[config.mk]
export PLATFORM = ihp-sg13g2
export DESIGN_NAME = reg_stack_sequencer
export DESIGN_NICKNAME = d
export VERILOG_FILES = /design/src/rtl/reg_stack_pkg.sv /design/src/rtl/reg_stack_decode.sv /design/src/rtl/reg_stack_sequencer.sv
export SDC_FILE = /design/constraint.sdc
export NUM_CORES = 1
export LEC_CHECK = 0
export BUFFER_PORTS_ARGS = -buffer_cell sg13g2_buf_2
export CAP_MARGIN = 20
export CORE_UTILIZATION = 40
export DETAILED_ROUTE_END_ITERATION = 12
export PLACE_DENSITY = 0.74
export SKIP_CTS_REPAIR_TIMING = 1
export SYNTH_ARGS = -nofsm -noshare
export SYNTH_HDL_FRONTEND = slang
export SYNTH_HIERARCHICAL = 1
export SYNTH_SLANG_ARGS = --single-unit
[constraint.sdc]
create_clock -name CLK -period 1.39 [get_ports CLK]
set_input_delay 0.278 -clock CLK [delete_from_list [all_inputs] [get_ports CLK]]
set_output_delay 0.278 -clock CLK [all_outputs]
set_load 0.005 [all_outputs]
[src/rtl/reg_stack_pkg.sv]
// Shared definitions for the register/stack sequencer: opcodes, FSM states,
// error-flag bit positions and the decoded strobe set.
package reg_stack_pkg;

  localparam logic [3:0] OP_NOP   = 4'd0;
  localparam logic [3:0] OP_LDI   = 4'd1;
  localparam logic [3:0] OP_SETB  = 4'd2;
  localparam logic [3:0] OP_PUSH  = 4'd3;
  localparam logic [3:0] OP_PUSHI = 4'd4;
  localparam logic [3:0] OP_POP   = 4'd5;
  localparam logic [3:0] OP_LDM   = 4'd6;

  typedef enum logic [1:0] {
    IDLE   = 2'd0,
    EXEC   = 2'd1,
    POP_WB = 2'd2
  } state_t;

  localparam int unsigned ERR_OVF = 0;
  localparam int unsigned ERR_UDF = 1;

  // One bit per strobe driven towards the register file / stack block.
  typedef struct packed {
    logic we;
    logic set_bit;
    logic fifo_en;
    logic push_reg;
    logic fifo_rd;
    logic fifo_wr;
    logic mem_en;
  } strobe_t;

  localparam strobe_t STROBE_NONE = '0;

endpackage

[src/rtl/reg_stack_decode.sv]
// Combinational opcode-to-strobe decoder; opcodes 7..15 decode as NOP.
module reg_stack_decode
  import reg_stack_pkg::*;
(
  input  logic [3:0] i_opcode,
  output strobe_t    o_strobe
);

  always_comb begin
    // NOTE: assigning a default before the case keeps every path covered, so no latch is inferred.
    o_strobe = STROBE_NONE;
    case (i_opcode)
      OP_LDI: begin
        o_strobe.we = 1'b1;
      end
      OP_SETB: begin
        o_strobe.we      = 1'b1;
        o_strobe.set_bit = 1'b1;
      end
      OP_PUSH: begin
        o_strobe.push_reg = 1'b1;
        o_strobe.fifo_wr  = 1'b1;
      end
      OP_PUSHI: begin
        o_strobe.fifo_wr = 1'b1;
      end
      OP_POP: begin
        o_strobe.fifo_rd = 1'b1;
      end
      OP_LDM: begin
        o_strobe.we      = 1'b1;
        o_strobe.fifo_en = 1'b1;
        o_strobe.mem_en  = 1'b1;
      end
      default: begin
      end
    endcase
  end

endmodule

[src/rtl/reg_stack_sequencer.sv]
// Instruction sequencer feeding the register file / stack block.
// Define REG_STACK_SEQ_GUARD_EN to enable full/empty guards and STACK_Error.
module reg_stack_sequencer
  import reg_stack_pkg::*;
#(
  parameter int FetchBits  = 8,
  parameter int MemorySize = 2
) (
  input  logic                 CLK,
  input  logic                 CPU_Reset_n,
  input  logic                 INSTR_Valid,
  output logic                 INSTR_Ready,
  input  logic [3:0]           INSTR_Opcode,
  input  logic [3:0]           INSTR_Addr,
  input  logic [FetchBits-1:0] INSTR_Imm,
  input  logic                 FIFO_EmptySignal,
  input  logic                 FIFO_FullSignal,
  input  logic                 ERR_Clear,
  output logic                 REGISTERS_WE,
  output logic                 REGISTERS_SetBitData,
  output logic [3:0]           REGISTERS_ADDR,
  output logic                 REGISTERS_BitData,
  output logic [FetchBits-1:0] REGISTERS_WordData,
  output logic                 FIFO_EN,
  output logic                 FIFO_PUSH_REG,
  output logic                 FIFO_RD,
  output logic                 FIFO_WR,
  output logic                 FIFO_Memory_EN,
  output logic                 FIFO_Memory_WR,
  output logic [1:0]           STACK_Error,
  output logic                 BUSY
);

  if (FetchBits != 8 || MemorySize < 1 || MemorySize > 4) begin : g_bad_param
    $error("reg_stack_sequencer: FetchBits must be 8 and MemorySize 1..4");
  end

  state_t               r_state;
  state_t               w_next;
  strobe_t              w_dec;
  strobe_t              w_strobe_d;
  strobe_t              r_strobe;
  logic [3:0]           r_addr;
  logic [FetchBits-1:0] r_word;
  logic                 r_bit;
  logic                 w_accept;
  logic                 w_exec;
  logic                 w_block_wr;
  logic                 w_block_rd;
  logic                 w_pop_go;

  reg_stack_decode u_decode (
    .i_opcode (INSTR_Opcode),
    .o_strobe (w_dec)
  );

  assign w_accept = INSTR_Valid && (r_state == IDLE);
  assign w_exec   = (r_state == EXEC);

`ifdef REG_STACK_SEQ_GUARD_EN
  // Flags are judged while the strobe is on the wire, so a blocked strobe never leaves the block.
  assign w_block_wr = w_exec && r_strobe.fifo_wr && FIFO_FullSignal;
  assign w_block_rd = w_exec && r_strobe.fifo_rd && FIFO_EmptySignal;
`else
  logic w_unused_guard_inputs;
  assign w_unused_guard_inputs = ^{FIFO_FullSignal, FIFO_EmptySignal, ERR_Clear};
  assign w_block_wr = 1'b0;
  assign w_block_rd = 1'b0;
`endif

  assign w_pop_go = w_exec && r_strobe.fifo_rd && !w_block_rd;

  always_comb begin
    w_next = r_state;
    case (r_state)
      IDLE:    if (w_accept) w_next = EXEC;
      EXEC:    w_next = w_pop_go ? POP_WB : IDLE;
      POP_WB:  w_next = IDLE;
      default: w_next = IDLE;
    endcase
  end

  always_comb begin
    w_strobe_d = STROBE_NONE;
    if (w_accept) begin
      w_strobe_d = w_dec;
    end else if (w_pop_go) begin
      w_strobe_d.we      = 1'b1;
      w_strobe_d.fifo_en = 1'b1;
    end
  end

  // NOTE: sequential state uses non-blocking assignments so every register samples pre-edge values.
  always_ff @(posedge CLK or negedge CPU_Reset_n) begin
    if (!CPU_Reset_n) begin
      r_state  <= IDLE;
      r_strobe <= STROBE_NONE;
    end else begin
      r_state  <= w_next;
      r_strobe <= w_strobe_d;
    end
  end

  // Address and data registers are reset too, because every output must read 0 in reset.
  always_ff @(posedge CLK or negedge CPU_Reset_n) begin
    if (!CPU_Reset_n) begin
      r_addr <= '0;
      r_word <= '0;
      r_bit  <= 1'b0;
    end else if (w_accept) begin
      r_addr <= INSTR_Addr;
      r_word <= INSTR_Imm;
      r_bit  <= INSTR_Imm[0];
    end
  end

`ifdef REG_STACK_SEQ_GUARD_EN
  logic [1:0] r_err;
  logic [1:0] w_err_set;

  assign w_err_set[ERR_OVF] = w_block_wr;
  assign w_err_set[ERR_UDF] = w_block_rd;

  // A new error in the clearing cycle survives the clear.
  always_ff @(posedge CLK or negedge CPU_Reset_n) begin
    if (!CPU_Reset_n) begin
      r_err <= 2'b00;
    end else begin
      r_err <= (ERR_Clear ? 2'b00 : r_err) | w_err_set;
    end
  end

  assign STACK_Error = r_err;
`else
  assign STACK_Error = 2'b00;
`endif

  assign INSTR_Ready          = (r_state == IDLE);
  assign BUSY                 = (r_state != IDLE);
  assign REGISTERS_WE         = r_strobe.we;
  assign REGISTERS_SetBitData = r_strobe.set_bit;
  assign REGISTERS_ADDR       = r_addr;
  assign REGISTERS_BitData    = r_bit;
  assign REGISTERS_WordData   = r_word;
  assign FIFO_EN              = r_strobe.fifo_en;
  assign FIFO_PUSH_REG        = r_strobe.push_reg;
  assign FIFO_RD              = r_strobe.fifo_rd && !w_block_rd;
  assign FIFO_WR              = r_strobe.fifo_wr && !w_block_wr;
  assign FIFO_Memory_EN       = r_strobe.mem_en;
  assign FIFO_Memory_WR       = 1'b0;

endmodule

* After elaboration in Yosys (flattened, before gate mapping)
Cells that the tools add are included.
W data, S select, Z words.
** Storage, ports and cells
- Register bits after elaboration :: 22
- Input port bits :: 22
- Output and inout bits :: 25
- Word-level logic and storage cells :: 39
** Operators by class
- Equal/unequal tests :: 8
- Multiplexer cells :: 14
- Reductions and logical operators :: 6
** Operators with widths (count)
- $eq A4 B3 Y1 const B :: 3
- $mux W1 :: 10
- $eq A4 B2 Y1 const B :: 2
- $eq A4 B1 Y1 const B :: 1
- $mux W2 :: 2
- $mux W4 :: 1
- $pmux W2 S2 :: 1
- $reduce_or A3 Y1 :: 1
- $eq A2 B1 Y1 const B :: 1
- $logic_and A1 B1 Y1 :: 2
- $logic_not A2 Y1 :: 1
- $ne A2 B1 Y1 const B :: 1
- $reduce_bool A2 Y1 :: 1
- $reduce_or A2 Y1 :: 1

* Logic depth before layout (Yosys ltp)
Gate-level depths: netlist (run 1).
- Word-level depth :: 4
- Depth in mapped cells :: 5
- Gate-level depth less buffers :: 5

* Modules after synthesis
The synthesis (run 1) kept the hierarchy.
** Modules (own cells, without submodules)
- reg_stack_sequencer :: times used 1, cells each 55, area an instance 1495.1 um^2, sequential area each 1028.8 um^2
- reg_stack_decode :: times used 1, cells each 13, area an instance 117.9 um^2, sequential area each 0.0 um^2

* Least setup slack after synthesis (run 1)
No wires, ideal clock.
- Path type :: reg2reg
- Start :: register r_state[1]
- End :: register r_addr[3] (netlist: REGISTERS_ADDR[3])
- Library setup time :: 0.122 ns
- Data arrival time :: 0.673 ns
- Data required time :: 1.268 ns
- Path slack :: 0.596 ns
- Cell stages (with the launch flop) :: 6
- Buffers on the path :: 2
- Period minus slack after synthesis :: 0.794 ns
- Cells stage by stage :: dfrbpq_1 > nor2_2 > and2_2 > buf_8 > buf_16 > mux2_1
** Between the ends
- Longest elaborated chain between the ends :: 2
** RTL lines
- start, declared :: line reg_stack_sequencer.sv:38 : state_t r_state;
- start signal, assigned :: line reg_stack_sequencer.sv:99 : r_state <= w_next;
- $logic_not A2 Y1
- net INSTR_Ready :: line reg_stack_sequencer.sv:12 : output logic INSTR_Ready,
- $logic_and A1 B1 Y1 :: line reg_stack_sequencer.sv:57 : assign w_accept = INSTR_Valid && (r_state == IDLE);
- end signal, assigned :: line reg_stack_sequencer.sv:111 : r_addr <= INSTR_Addr;
- end, declared :: line reg_stack_sequencer.sv:43 : logic [3:0] r_addr;
The timed path passes the listed nets, and every way through them passes these cells.
A chain may end at the register's enable or synchronous reset.

* Worst setup path after layout (run 1)
- Start :: register r_state[1]
- End :: register r_addr[2] (netlist: REGISTERS_ADDR[2])
** Between the ends
- Longest elaborated chain between the ends :: 2
** RTL lines (line)
- $logic_not A2 Y1 :: reg_stack_sequencer.sv:57
- $logic_and A1 B1 Y1 :: reg_stack_sequencer.sv:57
No other way between the ends.

==> results of run 1 <==
## final timing paths
path                                         endpoint  depth (start not counted)
worst max-delay path                REGISTERS_ADDR[2]                          4
worst min-delay path            REGISTERS_WordData[7]                          2
worst max register to register      REGISTERS_ADDR[2]                          4
worst min register to register                FIFO_EN                          1
max in group asynchronous           REGISTERS_ADDR[3]                          2
min in group asynchronous                REGISTERS_WE                          1
## power by group
part | switching [mW] | internal, mW
sequential | 0.0176 | 0.874
combinational | 0.0536 | 0.0902
clock | 0.127 | 0.0783
## state kept, by name (all words and copies together) (netlist names)
signal / flops
FIFO_PUSH_REG: 1
FIFO_EN: 1
FIFO_Memory_EN: 1
r_strobe: 2
REGISTERS_WordData: 8
REGISTERS_WE: 1
REGISTERS_ADDR: 4
r_state: 2
REGISTERS_SetBitData: 1
## critical path: stages, from the launching register on
cell,delay [ns]
dfrbpq_1,0.22
nor2_2,0.07
and2_2,0.15
buf_1,0.22
mux2_2,0.23
## stage by stage
step | area [um^2] | cells | hold WS, ns | setup WS, ns
2_1_floorplan | 1630 | 70 | 0.263 | 0.596
3_3_place_gp | 1910 | 107 | 0.280 | 0.357
3_5_place_dp | 1910 | 107 | 0.280 | 0.350
4_1_cts | 1980 | 115 | 0.268 | 0.376
5_1_grt | 1980 | 115 | 0.250 | 0.317
6_report | 1980 | 115 | 0.276 | 0.379
## area by class of cell
class / instances / area (um^2)
clock buffer: 5 / 45.4
clock inverter: 3 / 16.3
fill: 213 / 1830
inverter: 1 / 5.44
multi-input combinational: 38 / 466
sequential: 21 / 1030
tie: 3 / 21.8
timing repair buffer: 44 / 392
## metal layers
layer   vias up  part of all wire, %  GRT usage [%]
Metal1      325                    -              -
Metal2      255                   50           10.8
Metal3        8                   49           7.16
Metal4        2                 0.53              0
Metal5        -                 0.25              0
## kinds of logic after synthesis
| kind of cell | Yosys count | share of synthesized area (%) |
|---|---|---|
| multiplexers | 12 | 14.4 |
| AND/OR/NAND/NOR | 23 | 12.8 |
| flip-flops | 21 | 63.8 |
| AO/OA/AOI/OAI | 3 | 1.69 |
| buffers and inverters | 8 | 6.86 |
| other | 1 | 0.450 |
## placed cells by master (no fill, tap or decap), types with 3 or more instances in the layout
| master | count |
|---|---|
| and2_1 | 5 |
| buf_1 | 4 |
| buf_2 | 45 |
| dfrbpq_1 | 21 |
| inv_1 | 4 |
| mux2_1 | 4 |
| mux2_2 | 8 |
| nand2_1 | 4 |
| nand2b_1 | 3 |
| nor2_1 | 3 |
| tielo | 3 |
==> flow_summary.json, run 1 <==
{
  "status": "finished clean",
  "fin_skew_ns": 0.00739,
  "clkSlewWorstSetupHoldPaths_ns": 0.06,
  "core_um2": 3800,
  "synthCells": 68,
  "path_class": "flop to flop",
  "ant_nets": 0,
  "worst_ep_arrival_time_ns": 1.09,
  "clock_latency_ns": 0.19,
  "antenna_cells": 0,
  "io_buffers": 40,
  "grt_pass1_wl_mm": 4.34,
  "htree_levels": 2,
  "drtIter0Drc": 30,
  "grt-ovfl-total": 0,
  "period_needed_ns": 1.01,
  "dieHeight_um": 98.5,
  "crit_path_start_kind": "flop",
  "placement_rows": 16,
  "synth_top_area_share_pct": 63.8,
  "p_total_mw": 1.24,
  "hold_path_class": "primary input to flop",
  "crit_path_start": "r_state[1]",
  "start_util_pct": 42.4,
  "max-cap-violations": 0,
  "worst_slew_pin_slew_ns": 0.222,
  "fp.dieArea_um2": 9700,
  "grt_util_all_layers_pct": 4.38,
  "setup_viol": 0,
  "dp.final_hpwl_mm": 2.32,
  "cp.required_ns": 1.47,
  "avgViaCountPerCell": 5.13,
  "drive_gt1_share_pct": 48.7,
  "nets": 136,
  "cts_tree": "done",
  "synth.ff_latch_count": 21,
  "hold_viol_final": 0,
  "slew_viol_final": 0,
  "cts.sinks": 21,
  "cts.path.max_buffers": 2,
  "drt-metal2-wl_mm": 1.43,
  "dr.pass1.iters": 4,
  "synthMostInstantiatedCell": "dfrbpq_1",
  "synth_top_cell_by_area": "dfrbpq_1",
  "ys_types": 20,
  "via_count": 590,
  "wl_metal3_mm": 1.39,
  "wl_per_cell_um": 24.7,
  "routabilityCongestion": 0.504,
  "wl_metal4_um": 15,
  "drv_fanout": 0,
  "fmax_mhz": 989,
  "syn_avg_cell_area_um2": 23.7,
  "synth-warning-count": 4,
  "utilization_pct": 52.0,
  "num_io_pins": 47,
  "cts-root-buf": "buf_2",
  "regToRegStartpoint": "r_state[1]",
  "slew_headroom_pct": 91.2,
  "cts_buffers": 5,
  "vdd_drop_max_mv": 3.77,
  "synth_flop_cell": "dfrbpq_1",
  "synth_area_leaders": "dfrbpq_1, mux2_2, mux2_1, and2_1, buf_16",
  "die_w_um": 98.5,
  "crit_path_end_kind": "flop",
  "wl_mm": 2.84,
  "syn2layout_area_growth_pct": 22.5,
  "synth_area_um2": 1610,
  "synth_common_cells": "dfrbpq_1, mux2_2, and2_1, buf_1",
  "rsz0062_at_grt": "no",
  "grt_pass1_vias": 641,
  "rrSetupSlack_ns": 0.38,
  "setup_tns_ns": 0,
  "ys_seq_area_share_pct": 63.8,
  "grt_max_degree": 9,
  "hold_start": "INSTR_Imm[7]",
  "worstPathMaxFanout": 8,
  "grt_antenna_before_repair": 0,
  "tap-cell-count": 0,
  "cellPowerDensity_nw_per_um2": 628,
  "p_leak_nw": 127,
  "drcViolationCount": 0,
  "fin_crit_sh_pct": 72.7
}
Power figures use the tool's default switching activity.
==> run 2: changes to the inputs <==
--- a/config.mk
+++ b/config.mk
@@ -9,7 +9,7 @@
 export CAP_MARGIN = 20
 export CORE_UTILIZATION = 40
 export DETAILED_ROUTE_END_ITERATION = 12
-export PLACE_DENSITY = 0.74
+export PLACE_DENSITY = 0.76
 export SKIP_CTS_REPAIR_TIMING = 1
 export SYNTH_ARGS = -nofsm -noshare
 export SYNTH_HDL_FRONTEND = slang
==> constraint.sdc (replaced) <==
create_clock -name CLK -period 0.88 [get_ports CLK]
set_input_delay 0.176 -clock CLK [delete_from_list [all_inputs] [get_ports CLK]]
set_output_delay 0.176 -clock CLK [all_outputs]
set_load 0.005 [all_outputs]
==> run 2 against run 1 <==
Sequential cell count is the same. Largest cell class unchanged. Die area is the same. Sequential share of layout area shrank 0.80 points. Global-route usage is essentially flat. Worst hold slack lost 0.11 ns. Critical path type unchanged. Register-to-register slack lost 0.32 ns. Count of clock-buffer cells in the layout is the same. Clock skew shrank 0.0028 ns. First-iteration DRC count shrank 33%.
==> flow_summary.json, run 2 (same netlist as run 1, synthesis figures left out) <==
{
  "crit_path_start_kind": "flop",
  "worstPathMaxFanout": 8,
  "clock_latency_ns": 0.19,
  "p_sw_mw": 0.319,
  "ant_nets": 0,
  "tap-cell-count": 0,
  "period_needed_ns": 0.816,
  "rrSetupSlack_ns": 0.06,
  "drv_fanout": 0,
  "start_util_pct": 42.4,
  "regToRegStartpoint": "r_state[0]",
  "fin_skew_ns": 0.00455,
  "fin_crit_sh_pct": 92.7,
  "fp.dieArea_um2": 9700,
  "hold_viol_final": 0,
  "regArea_um2": 1030,
  "hold_start": "INSTR_Imm[6]",
  "cts_tree": "done",
  "crit_path_start": "r_state[0]",
  "routabilityCongestion": 0.508,
  "cp.required_ns": 0.96,
  "max-cap-violations": 0,
  "fmax_mhz": 1230,
  "path_class": "flop to flop",
  "crit_path_end_kind": "flop",
  "die_w_um": 98.5,
  "critPathTopFamily": "simple AND/OR/NAND/NOR gates",
  "timing.rr.end": "REGISTERS_WordData[2]",
  "crit_chain": "nor2_2, and2_2, buf_8, mux2_2",
  "final_cell_mix": "buf_2, dfrbpq_1, mux2_2, and2_1",
  "num-fill-cells": 207,
  "cts_buffers": 5,
  "dieHeight_um": 98.5,
  "setup_viol": 0,
  "num_io_pins": 47,
  "r2r_cells": 4,
  "wl_mm": 2.86,
  "sw_frac_of_total_pct": 16.1,
  "clkPwrFrac_pct": 16.7,
  "via_count": 569,
  "syn2layout_area_growth_pct": 24.4,
  "wl_per_cell_um": 24.6,
  "setup_tns_ns": 0,
  "cts.path.max_buffers": 2,
  "critPathSlowestCell": "dfrbpq_1",
  "status": "finished clean",
  "p_leak_nw": 126,
  "whs_endpoint": "REGISTERS_WordData[6]",
  "dp.final_hpwl_mm": 2.33,
  "grt_pass1_vias": 638,
  "drcViolationCount": 0,
  "worst_ep_arrival_time_ns": 0.90,
  "largest_register_ffs": 8,
  "cellPowerDensity_nw_per_um2": 983,
  "slew_viol_final": 0,
  "grt_antenna_before_repair": 0,
  "drive_gt1_share_pct": 52.6,
  "grt_pass1_wl_mm": 4.31,
  "dr.pass1.iters": 4,
  "hold_depth": 2,
  "cts.sinks": 21,
  "comb_power_share_pct": 12.0,
  "slew_headroom_pct": 95.4,
  "power.internal_mw": 1.65,
  "slowest_delay_ns": 0.21,
  "drtIter0Drc": 20,
  "critPathBufInv": 1,
  "cts-root-buf": "buf_2",
  "avgViaCountPerCell": 4.91,
  "nets": 137,
  "rsz0062_at_grt": "no",
  "seqPwrFrac_pct": 71.3,
  "io_buffers": 40,
  "grt_util_all_layers_pct": 4.42,
  "fin_ws_ns": 0.0638,
  "grt_max_degree": 9,
  "vdd_drop_max_mv": 8.12,
  "placement_rows": 16,
  "core_um2": 3800,
  "hold_path_class": "primary input to flop",
  "multi_input_area_um2": 466,
  "htree_levels": 2,
  "grt-ovfl-total": 0,
  "place_ws_ns": 0.0299,
  "clkSlewWorstSetupHoldPaths_ns": 0.06,
  "final_common_cell": "buf_2",
  "antenna_cells": 0,
  "worst_slew_pin_slew_ns": 0.116
}
## run 2: cell types whose count changed in the layout (fill, tap and decap cells not counted), sizes merged
cell / delta
buf: +1
## run 2: layout make-up
class	instances	area share, %
multi-input combinational	38	23.2
timing repair buffer	45	21.1
sequential	21	51.3
clock buffer	5	2.26
inverter	1	0.271
tie	3	1.08
clock inverter	3	0.814
## run 2: how the worst max path moves through the flow
| stage | slack (ns) | endpoint | cells past startpoint |
|---|---|---|---|
| floorplan | 0.09 | REGISTERS_ADDR[3] | 5 |
| global placement | 0.06 | REGISTERS_WordData[7] | 4 |
| detailed placement | 0.03 | REGISTERS_ADDR[3] | 4 |
| CTS | 0.02 | REGISTERS_ADDR[3] | 4 |
| global route | 0.02 | REGISTERS_WordData[2] | 4 |
| finish | 0.06 | REGISTERS_WordData[2] | 4 |
## run 2: metrics by stage
stage	hold slack [ns]	std cells	utilization (%)	area, um^2	total power [mW]
floorplan	0.263	70	-	1630	1.55
global placement	0.277	108	51.0	1940	1.66
detailed placement	0.281	108	51.0	1940	1.67
CTS	0.156	116	52.7	2000	1.99
global route	0.136	116	52.8	2010	2.06
finish	0.167	116	52.8	2010	1.97
## run 2: power groups by stage
stage               Clock [mW]  Sequential (mW)  Combinational (mW)
floorplan                    0             1.43               0.118
global placement             0             1.43               0.236
detailed placement           0             1.43               0.240
CTS                      0.345             1.41               0.240
global route             0.388             1.41               0.261
finish                   0.329             1.41               0.237
## run 2: per-layer routing
| layer | wire, um | track usage [%] |
|---|---|---|
| Metal4 | 28 | 0 |
| Metal3 | 1420 | 7.78 |
| Metal5 | 0 | 0 |
| Metal2 | 1410 | 10.2 |
## run 2: worst reg2reg max path: stages, from the launching register on
cell      delay (ns)
dfrbpq_1        0.21
nor2_2          0.08
and2_2          0.13
buf_8           0.09
mux2_2          0.18
==> run 3: changes to the inputs <==
--- a/config.mk
+++ b/config.mk
@@ -7,11 +7,11 @@
 export LEC_CHECK = 0
 export BUFFER_PORTS_ARGS = -buffer_cell sg13g2_buf_2
 export CAP_MARGIN = 20
-export CORE_UTILIZATION = 40
+export CORE_AREA = 18 18 81 84
 export DETAILED_ROUTE_END_ITERATION = 12
+export DIE_AREA = 0 0 99 102
 export PLACE_DENSITY = 0.76
 export SKIP_CTS_REPAIR_TIMING = 1
 export SYNTH_ARGS = -nofsm -noshare
 export SYNTH_HDL_FRONTEND = slang
-export SYNTH_HIERARCHICAL = 1
 export SYNTH_SLANG_ARGS = --single-unit
==> run 3 against run 2 <==
Critical path depth did not move. Total power decreased by 0.89%. Synthesized cell count decreased by 7.4%. Sequential cell count stayed put. Global-route usage is 0.33 points lower. Sequential share of layout area grew 1.0 points. First-iteration DRC count up 30%.
==> flow_summary.json, run 3 <==
{
  "status": "finished clean",
  "hold_viol_final": 0,
  "setup_tns_ns": 0,
  "wl_mm": 2.86,
  "slew_viol_final": 0,
  "final_cell_mix": "buf_2, dfrbpq_1, inv_1, mux2_1",
  "hold_depth": 2,
  "endpoint": "REGISTERS_ADDR[3]",
  "dp.final_hpwl_mm": 2.34,
  "die_w_um": 99,
  "synth-warning-count": 1,
  "placement_rows": 17,
  "drt-metal2-wl_mm": 1.58,
  "clkPwrFrac_pct": 16.5,
  "setup_viol": 0,
  "routabilityCongestion": 0.476,
  "wl_metal4_um": 5,
  "synthMostInstantiatedCell": "dfrbpq_1",
  "largest_register_ffs": 8,
  "final_area_um2": 1970,
  "slew_headroom_pct": 95.3,
  "cts.path.max_buffers": 2,
  "worstPathMaxFanout": 8,
  "grt_util_all_layers_pct": 4.09,
  "synth_common_cells": "dfrbpq_1, mux2_1, inv_1",
  "clkSlewWorstSetupHoldPaths_ns": 0.07,
  "place_area_um2": 1880,
  "power.internal_mw": 1.64,
  "ant_nets": 0,
  "cp.required_ns": 0.95,
  "synth_top_area_share_pct": 67.7,
  "drive_gt1_share_pct": 50.0,
  "synth_area_leaders": "dfrbpq_1, mux2_1, mux2_2, inv_1, nor4_1",
  "grt-ovfl-total": 0,
  "htree_levels": 2,
  "core_um2": 4010,
  "comb_power_share_pct": 11.6,
  "drv_fanout": 0,
  "worst_slew_pin_slew_ns": 0.118,
  "period_needed_ns": 0.815,
  "num-fill-cells": 240,
  "syn2layout_area_growth_pct": 29.5,
  "p_sw_mw": 0.316,
  "wl_per_cell_um": 25.5,
  "fin_crit_sh_pct": 92.6,
  "cellPowerDensity_nw_per_um2": 994,
  "avgViaCountPerCell": 5.16,
  "crit_path_start_kind": "flop",
  "crit_path_start": "r_state[1]",
  "cts_buffers": 5,
  "synth.ff_latch_count": 21,
  "ys_types": 18,
  "p_leak_nw": 137,
  "drtIter0Drc": 26,
  "rsz0062_at_grt": "no",
  "max-cap-violations": 0,
  "regToRegStartpoint": "r_state[1]",
  "crit_path_end_kind": "flop",
  "synth_top_cell_by_area": "dfrbpq_1",
  "clock_latency_ns": 0.19,
  "num_io_pins": 47,
  "start_util_pct": 37.9,
  "tap-cell-count": 0,
  "seqPwrFrac_pct": 72.0,
  "fin_skew_ns": 0.00594,
  "via_count": 578,
  "synth_area_um2": 1520,
  "cts-root-buf": "buf_2",
  "fmax_mhz": 1230,
  "grt_pass1_vias": 611,
  "rrSetupSlack_ns": 0.07,
  "dr.pass1.iters": 4,
  "worst_ep_arrival_time_ns": 0.89,
  "dieHeight_um": 102,
  "fp.dieArea_um2": 10100,
  "cts.sinks": 21,
  "r2r_cells": 4,
  "antenna_cells": 0,
  "path_class": "flop to flop",
  "sw_frac_of_total_pct": 16.1,
  "hold_start": "INSTR_Opcode[1]",
  "hold_path_class": "primary input to flop",
  "synthCells": 63,
  "p_total_mw": 1.96,
  "io_buffers": 40,
  "cts_tree": "done",
  "wl_metal3_mm": 1.27,
  "synth_flop_cell": "dfrbpq_1",
  "drcViolationCount": 0,
  "grt_max_degree": 9,
  "timing.rr.end": "REGISTERS_ADDR[3]",
  "grt_antenna_before_repair": 0,
  "vdd_drop_max_mv": 2.61,
  "ys_seq_area_share_pct": 67.7,
  "syn_avg_cell_area_um2": 24.1,
  "grt_pass1_wl_mm": 4.31,
  "final_common_cell": "buf_2",
  "nets": 133
}
run 3: cell type report:
type	count	area, um^2	area share [%]
timing repair buffer	45	412	20.9
multi-input combinational	29	410	20.8
clock buffer	5	45.4	2.31
sequential	21	1030	52.3
inverter	6	32.7	1.66
clock inverter	3	16.3	0.830
tie	3	21.8	1.11
run 3: cell families after synthesis:
kind of cell           Yosys count  synth area share (%)
AO/OA/AOI/OAI                    4                  2.51
buffers and inverters           12                  6.21
flip-flops                      21                  67.7
multiplexers                    12                  14.7
other                            1                 0.478
AND/OR/NAND/NOR                 13                  8.36
run 3: worst min path at each step:
stage	to
6_report	r_strobe[2]
5_1_grt	r_strobe[2]
4_1_cts	r_strobe[2]
3_5_place_dp	r_state[1]
3_3_place_gp	r_state[1]
2_1_floorplan	r_strobe[2]
run 3: metrics by stage:
stage / hold slack (ns) / util, % / cells / setup slack, ns
after floorplan: 0.236 / - / 65 / 0.159
after global placement: 0.299 / 46.9 / 104 / 0.0942
after detailed placement: 0.298 / 46.9 / 104 / 0.0846
after CTS: 0.129 / 48.5 / 112 / 0.0525
after global routing: 0.113 / 49.0 / 112 / 0.00585
final: 0.140 / 49.0 / 112 / 0.0654
run 3: worst max-delay path, stage by stage (launching register included):
cell	delay, ns
dfrbpq_1	0.20
nor2_2	0.10
nand2_2	0.09
buf_2	0.15
mux2_1	0.16
run 3: power groups by stage:
stage	Clock [mW]	Combinational (mW)	Sequential [mW]
CTS	0.331	0.229	1.41
floorplan	0	0.0959	1.43
finish	0.322	0.226	1.41
global placement	0	0.221	1.43
global route	0.370	0.250	1.41
detailed placement	0	0.227	1.43
run 3: metal layers:
metal	global-route usage (%)	vias to the layer above	part of all wire [%]
Metal1	-	317	-
Metal2	10.2	259	55
Metal3	6.50	2	45
Metal4	0	0	0.17
Metal5	0	-	0
